$ cat config.mk
export PLATFORM = ihp-sg13g2
export DESIGN_NAME = pieo_enq_fifo_tracker_flat
export DESIGN_NICKNAME = d
export VERILOG_FILES = /design/src/rtl/pieo_sched_pkg.sv /design/src/rtl/pieo_enq_fifo_tracker_if.sv /design/src/rtl/pieo_enq_fifo_tracker_rr_arbiter.sv /design/src/rtl/pieo_enq_fifo_tracker.sv /design/src/flat_wrapper.sv
export SDC_FILE = /design/constraint.sdc
export NUM_CORES = 1
export LEC_CHECK = 0
export ABC_AREA = 0
export BUFFER_PORTS_ARGS = -buffer_cell sg13g2_buf_2
export CORE_AREA = 20 20 83 86
export CTS_CLUSTER_DIAMETER = 60
export DETAILED_ROUTE_END_ITERATION = 6
export DIE_AREA = 0 0 103 106
export PLACE_DENSITY = 0.69
export RECOVER_POWER = 25
export SYNTH_ARGS = -nofsm -noshare
export SYNTH_HDL_FRONTEND = slang
export SYNTH_SLANG_ARGS = --single-unit
$ cat constraint.sdc
create_clock -name clk -period 1.3 [get_ports clk]
set_clock_uncertainty 0.15 [all_clocks]
set_input_delay 0.195 -clock clk [delete_from_list [all_inputs] [get_ports clk]]
set_output_delay 0.195 -clock clk [all_outputs]
set_load 0.01 [all_outputs]
$ cat src/rtl/pieo_sched_pkg.sv
// Shared PIEO scheduler definitions: geometry, element field layout and
// pack/unpack helpers used by the enqueue tracker, the PIEO and post-dequeue.
package pieo_sched_pkg;

   localparam int NUM_QUEUES = 3;
   localparam int ID_LOG     = $clog2(NUM_QUEUES);
   localparam int RANK_LOG   = 1;
   localparam int TIME_LOG   = 1;
   localparam int ELEM_W     = ID_LOG + RANK_LOG + TIME_LOG;

   localparam int ID_LSB   = 0;
   localparam int RANK_LSB = ID_LOG;
   localparam int TIME_LSB = ID_LOG + RANK_LOG;

   typedef logic [ID_LOG-1:0]   id_t;
   typedef logic [RANK_LOG-1:0] rank_t;
   typedef logic [TIME_LOG-1:0] time_t;
   typedef logic [ELEM_W-1:0]   elem_t;
   typedef logic [ID_LOG:0]     count_t;

   function automatic elem_t elem_pack(time_t t, rank_t r, id_t id);
      elem_t e;
      e = '0;
      e[ID_LSB   +: ID_LOG]   = id;
      e[RANK_LSB +: RANK_LOG] = r;
      e[TIME_LSB +: TIME_LOG] = t;
      return e;
   endfunction

   function automatic id_t elem_id(elem_t e);
      return e[ID_LSB +: ID_LOG];
   endfunction

   function automatic rank_t elem_rank(elem_t e);
      return e[RANK_LSB +: RANK_LOG];
   endfunction

   function automatic time_t elem_time(elem_t e);
      return e[TIME_LSB +: TIME_LOG];
   endfunction

   function automatic count_t popcount(logic [NUM_QUEUES-1:0] m);
      count_t c;
      c = '0;
      for (int i = 0; i < NUM_QUEUES; i++) begin
         c = c + count_t'(m[i]);
      end
      return c;
   endfunction

endpackage

$ cat src/rtl/pieo_enq_fifo_tracker_if.sv
// Bundle between the enqueue tracker and its environment (FIFOs, shaper,
// post-dequeue stage and the PIEO enqueue port).
interface pieo_enq_fifo_tracker_if;
   import pieo_sched_pkg::*;

   logic                           en_in;
   logic [NUM_QUEUES-1:0]          fifo_tvalid;
   logic [NUM_QUEUES-1:0]          tb_fifo_eligible;
   logic [NUM_QUEUES-1:0]          post_deq_end;
   logic [NUM_QUEUES*RANK_LOG-1:0] fifo_rank;
   logic                           enq_valid;
   logic                           enq_ready;
   logic [ELEM_W-1:0]              enq_element;
   logic [NUM_QUEUES-1:0]          queued_mask;
   logic [ID_LOG:0]                queued_count;
   logic                           protocol_err;

   modport master (
      input  en_in, fifo_tvalid, tb_fifo_eligible, post_deq_end, fifo_rank, enq_ready,
      output enq_valid, enq_element, queued_mask, queued_count, protocol_err
   );

   modport slave (
      output en_in, fifo_tvalid, tb_fifo_eligible, post_deq_end, fifo_rank, enq_ready,
      input  enq_valid, enq_element, queued_mask, queued_count, protocol_err
   );

endinterface

$ cat src/rtl/pieo_enq_fifo_tracker_rr_arbiter.sv
// Combinational round-robin arbiter: first requester at or after ptr wins,
// wrapping correctly for non-power-of-two N.
module rr_arbiter #(
   parameter int N = 3,
   localparam int W = (N > 1) ? $clog2(N) : 1
) (
   input  logic [N-1:0] req,
   input  logic [W-1:0] ptr,
   output logic [W-1:0] grant_id,
   output logic         grant_valid
);

   logic [N-1:0] rot_req;
   logic [W-1:0] rot_id [N];

   for (genvar gi = 0; gi < N; gi++) begin : g_rot
      logic [W:0] sum;
      assign sum          = {1'b0, ptr} + (W+1)'(gi);
      assign rot_id[gi]   = (sum >= (W+1)'(N)) ? W'(sum - (W+1)'(N)) : sum[W-1:0];
      assign rot_req[gi]  = req[rot_id[gi]];
   end

   // Scan from the far end so the slot nearest ptr overwrites last.
   always_comb begin
      grant_valid = 1'b0;
      grant_id    = '0;
      for (int k = N - 1; k >= 0; k--) begin
         if (rot_req[k]) begin
            grant_valid = 1'b1;
            grant_id    = rot_id[k];
         end
      end
   end

endmodule

$ cat src/rtl/pieo_enq_fifo_tracker.sv
// Enqueue-side flow tracker: issues one {time, rank, id} element per
// non-empty, eligible, non-resident queue and tracks PIEO residency.
module pieo_enq_fifo_tracker
   import pieo_sched_pkg::*;
(
   input  logic                        clk,
   input  logic                        rst,
   pieo_enq_fifo_tracker_if.master     bus
);

   logic                  enq_valid_q, enq_valid_d;
   elem_t                 elem_q, elem_d;
   logic [NUM_QUEUES-1:0] mask_q, mask_d;
   count_t                count_q, count_d;
   logic                  err_q, err_d;
   id_t                   rr_q, rr_d;
   time_t                 ts_q;

   logic [NUM_QUEUES-1:0] cand;
   logic [NUM_QUEUES-1:0] acc_hit;
   logic [NUM_QUEUES-1:0] err_hit;
   rank_t                 rank_arr [NUM_QUEUES];
   id_t                   held_id;
   id_t                   grant_id;
   logic                  grant_valid;
   logic                  accept;
   logic                  load;

   assign held_id = elem_id(elem_q);
   assign accept  = enq_valid_q & bus.enq_ready;

   // The held element is excluded so the accepting edge picks a different queue.
   for (genvar gi = 0; gi < NUM_QUEUES; gi++) begin : g_queue
      logic is_held;
      assign is_held      = enq_valid_q && (held_id == id_t'(gi));
      assign rank_arr[gi] = bus.fifo_rank[gi*RANK_LOG +: RANK_LOG];
      assign cand[gi]     = bus.fifo_tvalid[gi] & bus.tb_fifo_eligible[gi]
                            & ~mask_q[gi] & ~is_held;
      assign acc_hit[gi]  = accept & is_held;
      assign mask_d[gi]   = acc_hit[gi] | (mask_q[gi] & ~bus.post_deq_end[gi]);
      assign err_hit[gi]  = bus.post_deq_end[gi] & (~mask_q[gi] | acc_hit[gi]);
   end

   rr_arbiter #(.N(NUM_QUEUES)) u_arb (
      .req         (cand),
      .ptr         (rr_q),
      .grant_id    (grant_id),
      .grant_valid (grant_valid)
   );

   assign load = bus.en_in & grant_valid & (~enq_valid_q | accept);

   always_comb begin
      enq_valid_d = enq_valid_q;
      elem_d      = elem_q;
      rr_d        = rr_q;
      if (load) begin
         enq_valid_d = 1'b1;
         elem_d      = elem_pack(ts_q, rank_arr[grant_id], grant_id);
      end else if (accept) begin
         enq_valid_d = 1'b0;
      end
      if (accept) begin
         rr_d = (held_id == id_t'(NUM_QUEUES - 1)) ? '0 : held_id + id_t'(1);
      end
      count_d = popcount(mask_d);
      err_d   = err_q | (|err_hit);
   end

   always_ff @(posedge clk) begin
      if (rst) begin
         enq_valid_q <= 1'b0;
         elem_q      <= '0;
         mask_q      <= '0;
         count_q     <= '0;
         err_q       <= 1'b0;
         rr_q        <= '0;
         ts_q        <= '0;
      end else begin
         enq_valid_q <= enq_valid_d;
         elem_q      <= elem_d;
         mask_q      <= mask_d;
         count_q     <= count_d;
         err_q       <= err_d;
         rr_q        <= rr_d;
         ts_q        <= ts_q + time_t'(1);
      end
   end

   assign bus.enq_valid    = enq_valid_q;
   assign bus.enq_element  = elem_q;
   assign bus.queued_mask  = mask_q;
   assign bus.queued_count = count_q;
   assign bus.protocol_err = err_q;

endmodule

$ cat src/flat_wrapper.sv
// flat-port wrapper written by rule: the top's interface ports become plain ports
module pieo_enq_fifo_tracker_flat import pieo_sched_pkg::*;
  (clk, rst, bus_en_in, bus_fifo_tvalid, bus_tb_fifo_eligible, bus_post_deq_end, bus_fifo_rank, bus_enq_ready, bus_enq_valid, bus_enq_element, bus_queued_mask, bus_queued_count, bus_protocol_err);
  pieo_enq_fifo_tracker_if bus_i ();
  input  logic clk;
  input  logic rst;
  input wire logic [$bits(bus_i.en_in)-1:0] bus_en_in;
  input wire logic [$bits(bus_i.fifo_tvalid)-1:0] bus_fifo_tvalid;
  input wire logic [$bits(bus_i.tb_fifo_eligible)-1:0] bus_tb_fifo_eligible;
  input wire logic [$bits(bus_i.post_deq_end)-1:0] bus_post_deq_end;
  input wire logic [$bits(bus_i.fifo_rank)-1:0] bus_fifo_rank;
  input wire logic [$bits(bus_i.enq_ready)-1:0] bus_enq_ready;
  output wire logic [$bits(bus_i.enq_valid)-1:0] bus_enq_valid;
  output wire logic [$bits(bus_i.enq_element)-1:0] bus_enq_element;
  output wire logic [$bits(bus_i.queued_mask)-1:0] bus_queued_mask;
  output wire logic [$bits(bus_i.queued_count)-1:0] bus_queued_count;
  output wire logic [$bits(bus_i.protocol_err)-1:0] bus_protocol_err;
  assign bus_i.en_in = bus_en_in;
  assign bus_i.fifo_tvalid = bus_fifo_tvalid;
  assign bus_i.tb_fifo_eligible = bus_tb_fifo_eligible;
  assign bus_i.post_deq_end = bus_post_deq_end;
  assign bus_i.fifo_rank = bus_fifo_rank;
  assign bus_i.enq_ready = bus_enq_ready;
  assign bus_enq_valid = bus_i.enq_valid;
  assign bus_enq_element = bus_i.enq_element;
  assign bus_queued_mask = bus_i.queued_mask;
  assign bus_queued_count = bus_i.queued_count;
  assign bus_protocol_err = bus_i.protocol_err;
  pieo_enq_fifo_tracker u_core (.clk(clk), .rst(rst), .bus(bus_i));
endmodule
-- Word level (Yosys, flattened, before mapping)
Index checks and enable logic that the tools add are counted.
Widths: inputs -> output; s select.
- add/sub/neg operators: 9
- multiply operators: 0
- divide/modulo/power cells: 0
- magnitude comparators: 7
- equal/unequal tests: 2
- shift-type cells: 0
- multiplexer cells: 21
- bitwise gates (word level): 40
- reductions and logical operators: 6
- operator list (kind ; number):
    $and 1x1->1 ; 21
    $mux 2 ; 7
    $mux 1 ; 10
    $not 1->1 ; 10
    $lt 2x3->1 const B ; 3
    $bmux 1 s2 ; 4
    $or 1x1->1 ; 8
    $ge 3x2->1 const B ; 2
    $sub 2x2->2 const B ; 3
    $add 2x1->3 const B ; 1
    $add 2x2->3 const B ; 1
    $add 3x1->3 ; 1
    $ge 3x3->1 const B ; 1
    $logic_and 1x1->1 ; 3
    $not 2->3 ; 1
    $reduce_or 3->1 ; 1
    $add 1x1->2 ; 1
    $add 2x1->2 const B ; 1
    $eq 2x1->1 const B ; 1
    $eq 2x2->1 const B ; 1
    $ge 2x2->1 const B ; 1
    $logic_not 2->1 ; 1
    $reduce_bool 2->1 ; 1
    $add 1x1->1 const B ; 1
- bits in registers: 15
- bits in latches: 0
- memory bits (writable): 0
- ROM bits: 0
- input bits: 16
- logic and storage cells: 92
- memories kept: 0

-- Logic depth before layout (Yosys ltp)
Gate-level depths: netlist (run 1).
- word-level depth: 13
- gate-level depth with buffers: 6
- depth with buffers taken out: 6

-- Cells and area by module
From an unflattened synthesis (run 1), not the netlist that was laid out.
- cell total of the unflattened synthesis: 91
- area, all modules: 1418.7 um2
- modules (own cells, without submodules) (module ; times used ; cells an instance ; area an instance (um2) ; seq. area each (um2)):
    pieo_enq_fifo_tracker ; 1 ; 81 ; 1322.6 ; 685.8
    rr_arbiter ; 1 ; 10 ; 96.2 ; 0.0

-- Least setup slack after synthesis (run 1)
No wires, ideal clock.
- kind: register -> register
- start point: reg u_core.enq_valid_q, in the netlist u_core.bus.enq_valid
- end point: reg u_core.elem_q[0], in the netlist u_core.bus.enq_element[0]
- arrival time: 0.920 ns
- slack: 0.107 ns
- stages on the path, launching flop included: 7
- path buffers: 0
- cell sequence: dfrbpq_1 > nor2b_2 > a21oi_2 > nor3_2 > nor2_2 > mux2_1 > nor2_2
- word-level cells in the longest chain between the ends: 10
- ends and longest elaborated chain (what ; RTL line ; source):
    from (decl) ; pieo_enq_fifo_tracker.sv:11 ; logic enq_valid_q, enq_valid_d;
    from (signal assigned) ; pieo_enq_fifo_tracker.sv:80 ; enq_valid_q <= enq_valid_d;
    $logic_and 1x1->1 ; pieo_enq_fifo_tracker.sv:35 ; assign is_held = enq_valid_q && (held_id == id_t'(gi));
    $not 1->1 ; pieo_enq_fifo_tracker.sv:38 ; & ~mask_q[gi] & ~is_held;
    $and 1x1->1 ; pieo_enq_fifo_tracker.sv:38 ;
    $bmux 1 s2 ; pieo_enq_fifo_tracker_rr_arbiter.sv:20 ; assign rot_req[gi] = req[rot_id[gi]];
    $mux 1 (implied by the code) ; pieo_enq_fifo_tracker_rr_arbiter.sv:20 ;
    $mux 1 (3 in a row) ; pieo_enq_fifo_tracker_rr_arbiter.sv:28 ; if (rot_req[k]) begin
    $and 1x1->1 (2 in a row) ; pieo_enq_fifo_tracker.sv:51 ; assign load = bus.en_in & grant_valid & (~enq_valid_q | accept);
    to (signal assigned) ; pieo_enq_fifo_tracker.sv:81 ; elem_q <= elem_d;
    to (decl) ; pieo_enq_fifo_tracker.sv:12 ; elem_t elem_q, elem_d;
Parallel ways exist; a longest one is shown, timed or not. The select of a mux whose other input is x is not followed.
A chain may end at the register's enable or synchronous reset.

-- Worst setup path after layout (run 1)
- start point: reg u_core.enq_valid_q, in the netlist u_core.bus.enq_valid
- end point: reg u_core.elem_q[3], in the netlist u_core.bus.enq_element[3]
- word-level cells in the longest chain between the ends: 10
- ends and longest elaborated chain (what ; RTL line):
    $logic_and 1x1->1 ; pieo_enq_fifo_tracker.sv:35
    $not 1->1 ; pieo_enq_fifo_tracker.sv:38
    $and 1x1->1 ; pieo_enq_fifo_tracker.sv:38
    $bmux 1 s2 ; pieo_enq_fifo_tracker_rr_arbiter.sv:20
    $mux 1 (implied by the code) ; pieo_enq_fifo_tracker_rr_arbiter.sv:20
    $mux 1 (3 in a row) ; pieo_enq_fifo_tracker_rr_arbiter.sv:28
    $and 1x1->1 ; pieo_enq_fifo_tracker.sv:51
    $and 1x1->1 * ; pieo_enq_fifo_tracker.sv:51
Mark *: on every way between the ends. The rest lies on a longest branch, timed or not. The select of a mux whose other input is x is not followed.

==> results_dict.tcl, run 1 <==
set metrics [dict create \
    status "completed" \
    drt_iter0_drc 72 \
    ir_drop_mv 4.48 \
    finalMaxSlewViolations 0 \
    cp.arrival_ns 1.12 \
    nets 156 \
    slew-limit-headroom_pct 91.4 \
    r2r_end "u_core.bus.enq_element[3]$_SDFFE_PP0P_" \
    hold_path_class "primary input to register" \
    detail-route-antenna-nets 0 \
    synthFlopType "dfrbpq_1" \
    p_leak_nw 130 \
    r2r-start "u_core.bus.enq_valid$_SDFFE_PP0P_" \
    rsz0062_at_grt "false" \
    fin_ws_ns 0.0931 \
    num_io_pins 28 \
    tns_ns 0 \
    finalHoldViolCount 0 \
    yosysMostFrequentCell "dfrbpq_1" \
    min_from "bus_en_in" \
    cts.sinks 14 \
    finish.instance_area_um2 1820 \
    numCtsBuffers 3 \
    synth_compound_area_share_pct 17.2 \
    antennaDiodeCount 0 \
    hold_depth 3 \
    dp_slack_ns 0.0493 \
    fp.dieW_um 103 \
    ys_ff_latch 14 \
    synth_top_area_cell "dfrbpq_1" \
    drt_first_pass_iters 4 \
    cp_slowest_cell "dfrbpq_2" \
    core_area_um2 3770 \
    vias 738 \
    gp_congestion 0.533 \
    die_area_um2 10900 \
    crit_fanout 6 \
    gr-total-overflow 0 \
    dp_hpwl_um 2510 \
    crit_required_ns 1.21 \
    ys_types 28 \
    die_height_um 106 \
    end_kind "register" \
    grt_pass1_vias 782 \
    min_period_ns 1.21 \
    clkLatencyLatePin_ns 0.18 \
    max_stage_delay_ns 0.23 \
    synthXorXnorAreaFrac_pct 3.06 \
    postCtsHoldBufs 0 \
    yosysWarnings 1 \
    wl_per_cell_um 22.1 \
    fmax_mhz 829 \
    wl_metal3_um 1190 \
    powerDensity_nw_per_um2 458 \
    worst_r2r_path_depth 6 \
    wl_metal4_um 118 \
    path_buf_inv 1 \
    nWellTaps 0 \
    cts_tree "built" \
    synth_comb_area_leader "simple AND/OR/NAND/NOR gates" \
    grt_max_degree 9 \
    port_buffers 26 \
    viasPerCell 5.35 \
    r2r_slack_ns 0.09 \
    post_dp_cell_area_um2 1780 \
    cp_cell_sequence "nor2b_2 -> a21oi_2 -> nor3_2 -> buf_1 -> o21ai_1 -> a21oi_1" \
    syn_area_um2 1420 \
    seq_area_frac_synth_pct 48.2 \
    syn_area_per_cell_um2 15.6 \
    cp_top_family "simple AND/OR/NAND/NOR gates" \
    metal2_length_um 1730 \
    clk_pin_slew_worst_paths_ns 0.08 \
    track_usage_pct 4.23 \
    drc_errors 0 \
    area_delta_synth_final_pct 27.7 \
    max_cap_viol_count 0 \
    synthTopCellsByCount "dfrbpq_1, nand2_1, a21oi_1, o21ai_1, inv_1" \
    tightestPinTransition_ns 0.217 \
    synthMuxAreaShare_pct 1.28 \
    syn-instance-count 91 \
    holdPathEnd "u_core.bus.enq_valid$_SDFFE_PP0P_" \
    synthSimpleGateAreaFrac_pct 25.5 \
    p_total_w 0.000832 \
    fillers 230 \
    grt_antenna_before_repair 0 \
    drv_fanout 0 \
    grt_pass1_wl_um 4920 \
    synthTopCellsByArea "dfrbpq_1, nand2_1, a21oi_1, o21ai_1, inv_1" \
    rows 16 \
    start_util_pct 37.7 \
    drive_above_1_share_pct 24.6 \
    setup_viol 0 \
    path_class "register to register" \
    h-tree-depth 1 \
    finalCritPeriodShare_pct 92.8 \
    cts_max_path_buffers 2 \
    startpoint_type "register" \
    synth_top_area_share_pct 48.2 \
    drt-total-wl_um 3040 \
    cts_root_buf "buf_2" \
]
==> worst register-to-register path: cells and delay by family (launching register included) <==
kind / cells / stage delay [ns]
buf+inv: 1 / 0.13
compound gates: 3 / 0.26
flops: 1 / 0.23
simple gates: 2 / 0.31
==> stage by stage <==
stage                     util, %  hold WS (ns)  instances
after detailed placement     47.2        0.0993        134
after floorplan                 -        0.0822        104
final                        48.1        0.0500        138
after global routing         48.1        0.0461        138
after global placement       47.2        0.0930        134
after CTS                    47.9        0.0167        137
==> area by class of cell <==
cell class / count / area [um2] / share of cell area, %
Clock buffer: 3 / 27.2 / 1.50
Inverter: 7 / 38.1 / 2.10
Multi-Input combinational cell: 66 / 673 / 37.1
Sequential cell: 14 / 691 / 38.1
Tie cell: 15 / 109 / 5.99
Timing Repair Buffer: 33 / 278 / 15.3
==> how the worst max path moves through the flow <==
stage | startpoint | to | slack [ns] | cells past startpoint
after floorplan | u_core.bus.enq_valid$_SDFFE_PP0P_ | u_core.bus.enq_element[0]$_SDFFE_PP0P_ | 0.11 | 6
after global placement | bus_tb_fifo_eligible[2] | u_core.bus.enq_element[0]$_SDFFE_PP0P_ | 0.06 | 7
after detailed placement | bus_tb_fifo_eligible[2] | u_core.bus.enq_element[2]$_SDFFE_PP0P_ | 0.05 | 7
after CTS | u_core.bus.enq_valid$_SDFFE_PP0P_ | u_core.bus.enq_element[1]$_SDFFE_PP0P_ | 0.06 | 6
after global routing | u_core.bus.enq_element[1]$_SDFFE_PP0P_ | u_core.bus.enq_element[1]$_SDFFE_PP0P_ | 0.006 | 6
final | u_core.bus.enq_valid$_SDFFE_PP0P_ | u_core.bus.enq_element[3]$_SDFFE_PP0P_ | 0.09 | 6
==> sequential cells by signal (all words and copies together), names as in the netlist <==
signal	cells
u_core.bus.enq_element	4
u_core.bus.queued_mask	3
u_core.bus.queued_count	2
u_core.rr_q	2
u_core.bus.enq_valid	1
u_core.bus.protocol_err	1
u_core.ts_q	1
==> cell usage in the layout (no fill, tap or decap), types with 3 or more instances in the layout <==
cell / count
buf_2: 24
tiehi: 14
nand2_1: 12
buf_1: 12
dfrbpq_1: 11
o21ai_1: 9
a21oi_1: 9
inv_1: 7
nand4_1: 3
nor2b_1: 3
nand3b_1: 3
nand2b_1: 3
nand3_1: 3
dfrbpq_2: 3
==> metal layers <==
layer   share of wire (%)  vias up  track usage [%]
Metal4                3.9        0                0
Metal1                  -      403                -
Metal2                 57      315             12.1
Metal5                  0        -                0
Metal3                 39       20             5.79
==> where the power goes <==
| part | internal [W] | switching [W] |
|---|---|---|
| combinational | 0.0000428 | 0.0000507 |
| clock | 0.0000468 | 0.0000895 |
| sequential | 0.000594 | 0.00000757 |
==> kinds of logic after synthesis <==
family | count (synthesis)
buffers and inverters | 9
AO/OA/AOI/OAI | 24
other | 2
AND/OR/NAND/NOR | 38
multiplexers | 1
XOR/XNOR | 3
flip-flops | 14
==> what timing repair did <==
item | 4_1_cts | 5_1_grt
resized for setup | 0 | 4
endpoints found under the setup margin | 0 | 6
setup buffers | 0 | 1
Power figures use the tool's default switching activity.
==> inputs of run 2 (changes only) <==
--- a/config.mk
+++ b/config.mk
@@ -13,6 +13,7 @@
 export DIE_AREA = 0 0 103 106
 export PLACE_DENSITY = 0.69
 export RECOVER_POWER = 25
+export SETUP_SLACK_MARGIN = 0.3
 export SYNTH_ARGS = -nofsm -noshare
 export SYNTH_HDL_FRONTEND = slang
 export SYNTH_SLANG_ARGS = --single-unit
==> run 2 against run 1 <==
  * Hold slack better by 0.0071 ns
  * Routed wire length grew 5.2%
  * Design area rose by 8.4%
  * Setup slack better by 0.039 ns
  * Critical path type unchanged
  * Critical endpoint unchanged
  * Largest cell class unchanged
  * Largest power group unchanged
  * Highest routed layer unchanged
==> results_dict.tcl, run 2 (synthesized netlist as in run 1, its figures left out) <==
set metrics [dict create \
    grt_max_degree 9 \
    nWellTaps 0 \
    track_usage_pct 4.10 \
    metal2_length_um 1820 \
    cp_top_family "simple AND/OR/NAND/NOR gates" \
    p_leak_nw 118 \
    hold_path_class "primary input to register" \
    crit_fanout 4 \
    clk_pin_slew_worst_paths_ns 0.07 \
    path_class "register to register" \
    slew-limit-headroom_pct 91.5 \
    tns_ns 0 \
    numCtsBuffers 3 \
    fp.dieW_um 103 \
    viasPerCell 5.02 \
    cp_slowest_cell "dfrbpq_2" \
    startpoint_type "register" \
    grt_antenna_before_repair 0 \
    drt_iter0_drc 56 \
    nets 172 \
    path_buf_inv 1 \
    end_kind "register" \
    tightestPinTransition_ns 0.213 \
    cts_tree "built" \
    setup_viol 0 \
    cp_cell_sequence "nor2b_2 -> a21oi_2 -> nor3_2 -> buf_2 -> o21ai_1 -> a21oi_1" \
    drt-total-wl_um 3200 \
    finalMaxSlewViolations 0 \
    detail-route-antenna-nets 0 \
    routed.top_layer "Metal4" \
    dp_hpwl_um 2410 \
    cts_max_path_buffers 2 \
    die_area_um2 10900 \
    gp_congestion 0.540 \
    grt_pass1_wl_um 4850 \
    wl_per_cell_um 20.7 \
    largest_reg_flops 4 \
    drc_errors 0 \
    die_height_um 106 \
    wl_metal4_um 102 \
    final_cell_mix "buf_2, buf_1, tiehi, nand2_1, dfrbpq_1" \
    drive_above_1_share_pct 27.1 \
    drt_first_pass_iters 4 \
    final_util_pct 52.2 \
    hold_ws_ns 0.0571 \
    clkLatencyLatePin_ns 0.18 \
    port_buffers 26 \
    layout_commonest_cell "buf_2" \
    drv_fanout 0 \
    max_stage_delay_ns 0.21 \
    vias 778 \
    area_delta_synth_final_pct 38.4 \
    core_area_um2 3770 \
    max_cap_viol_count 0 \
    grt_pass1_vias 808 \
    rows 16 \
    status "completed" \
    rsz0062_at_grt "true" \
    gr-total-overflow 0 \
    h-tree-depth 1 \
    fillers 239 \
    finalCritPeriodShare_pct 89.9 \
    cts_root_buf "buf_2" \
    num_io_pins 28 \
    finalHoldViolCount 0 \
    start_util_pct 37.7 \
    cts.sinks 14 \
    antennaDiodeCount 0 \
    ir_drop_mv 2.66 \
    powerDensity_nw_per_um2 433 \
    fmax_mhz 856 \
    min_period_ns 1.17 \
    cp.arrival_ns 1.07 \
    crit_required_ns 1.20 \
    wl_metal3_um 1280 \
]
==> run 2: final cells by class <==
cell class | count | area, um2 | share of cell area, %
tie | 15 | 109 | 5.53
inverter | 7 | 38.1 | 1.94
multi-input combinational | 66 | 682 | 34.7
sequential | 14 | 693 | 35.2
timing repair buffer | 49 | 412 | 20.9
clock buffer | 4 | 34.5 | 1.75
==> run 2: worst paths after layout <==
kind,cells past startpoint,slack (ns),startpoint,endpoint
min,3,0.06,bus_en_in,u_core.bus.enq_valid$_SDFFE_PP0P_
min reg2reg,1,0.11,u_core.ts_q$_SDFF_PP0_,u_core.ts_q$_SDFF_PP0_
max,6,0.13,u_core.bus.enq_valid$_SDFFE_PP0P_,u_core.bus.enq_element[3]$_SDFFE_PP0P_
max reg2reg,6,0.13,u_core.bus.enq_valid$_SDFFE_PP0P_,u_core.bus.enq_element[3]$_SDFFE_PP0P_
==> run 2: layer usage <==
metal | global-route usage (%) | up-vias
Metal5 | 0 | -
Metal4 | 0.276 | 0
Metal3 | 5.50 | 14
Metal2 | 11.6 | 328
Metal1 | - | 436
==> run 2: report_power, final <==
group | switching (W) | internal (W)
Sequential | 0.00000676 | 0.000595
Combinational | 0.0000564 | 0.0000525
Clock | 0.0000854 | 0.0000551
==> run 2: repair_timing <==
item                                    in CTS  in global routing
hold buffers                                 1                  0
resized for setup                            5                  4
endpoints found under the hold margin        3                  0
pin swaps                                    7                  9
endpoints found under the setup margin      11                 12
setup buffers                               16                  2
==> run 2: stage by stage <==
| step | cells | setup WS, ns | total power (W) | instance area [um2] |
|---|---|---|---|---|
| 2_1_floorplan | 104 | 0.172 | 0.000669 | 1520 |
| 3_3_place_gp | 132 | 0.0959 | 0.000706 | 1770 |
| 3_5_place_dp | 132 | 0.0642 | 0.000707 | 1770 |
| 5_1_grt | 155 | 0.0394 | 0.000890 | 1970 |
| 6_report | 155 | 0.132 | 0.000852 | 1970 |
| 4_1_cts | 153 | 0.126 | 0.000855 | 1950 |
==> run 2: tightest hold or removal path: cells and delay by family <==
| kind | cells | cell delay (ns) |
|---|---|---|
| AND/OR/NAND/NOR | 1 | 0.04 |
| buffers and inverters | 1 | 0.06 |
| AO/OA/AOI/OAI | 1 | 0.05 |
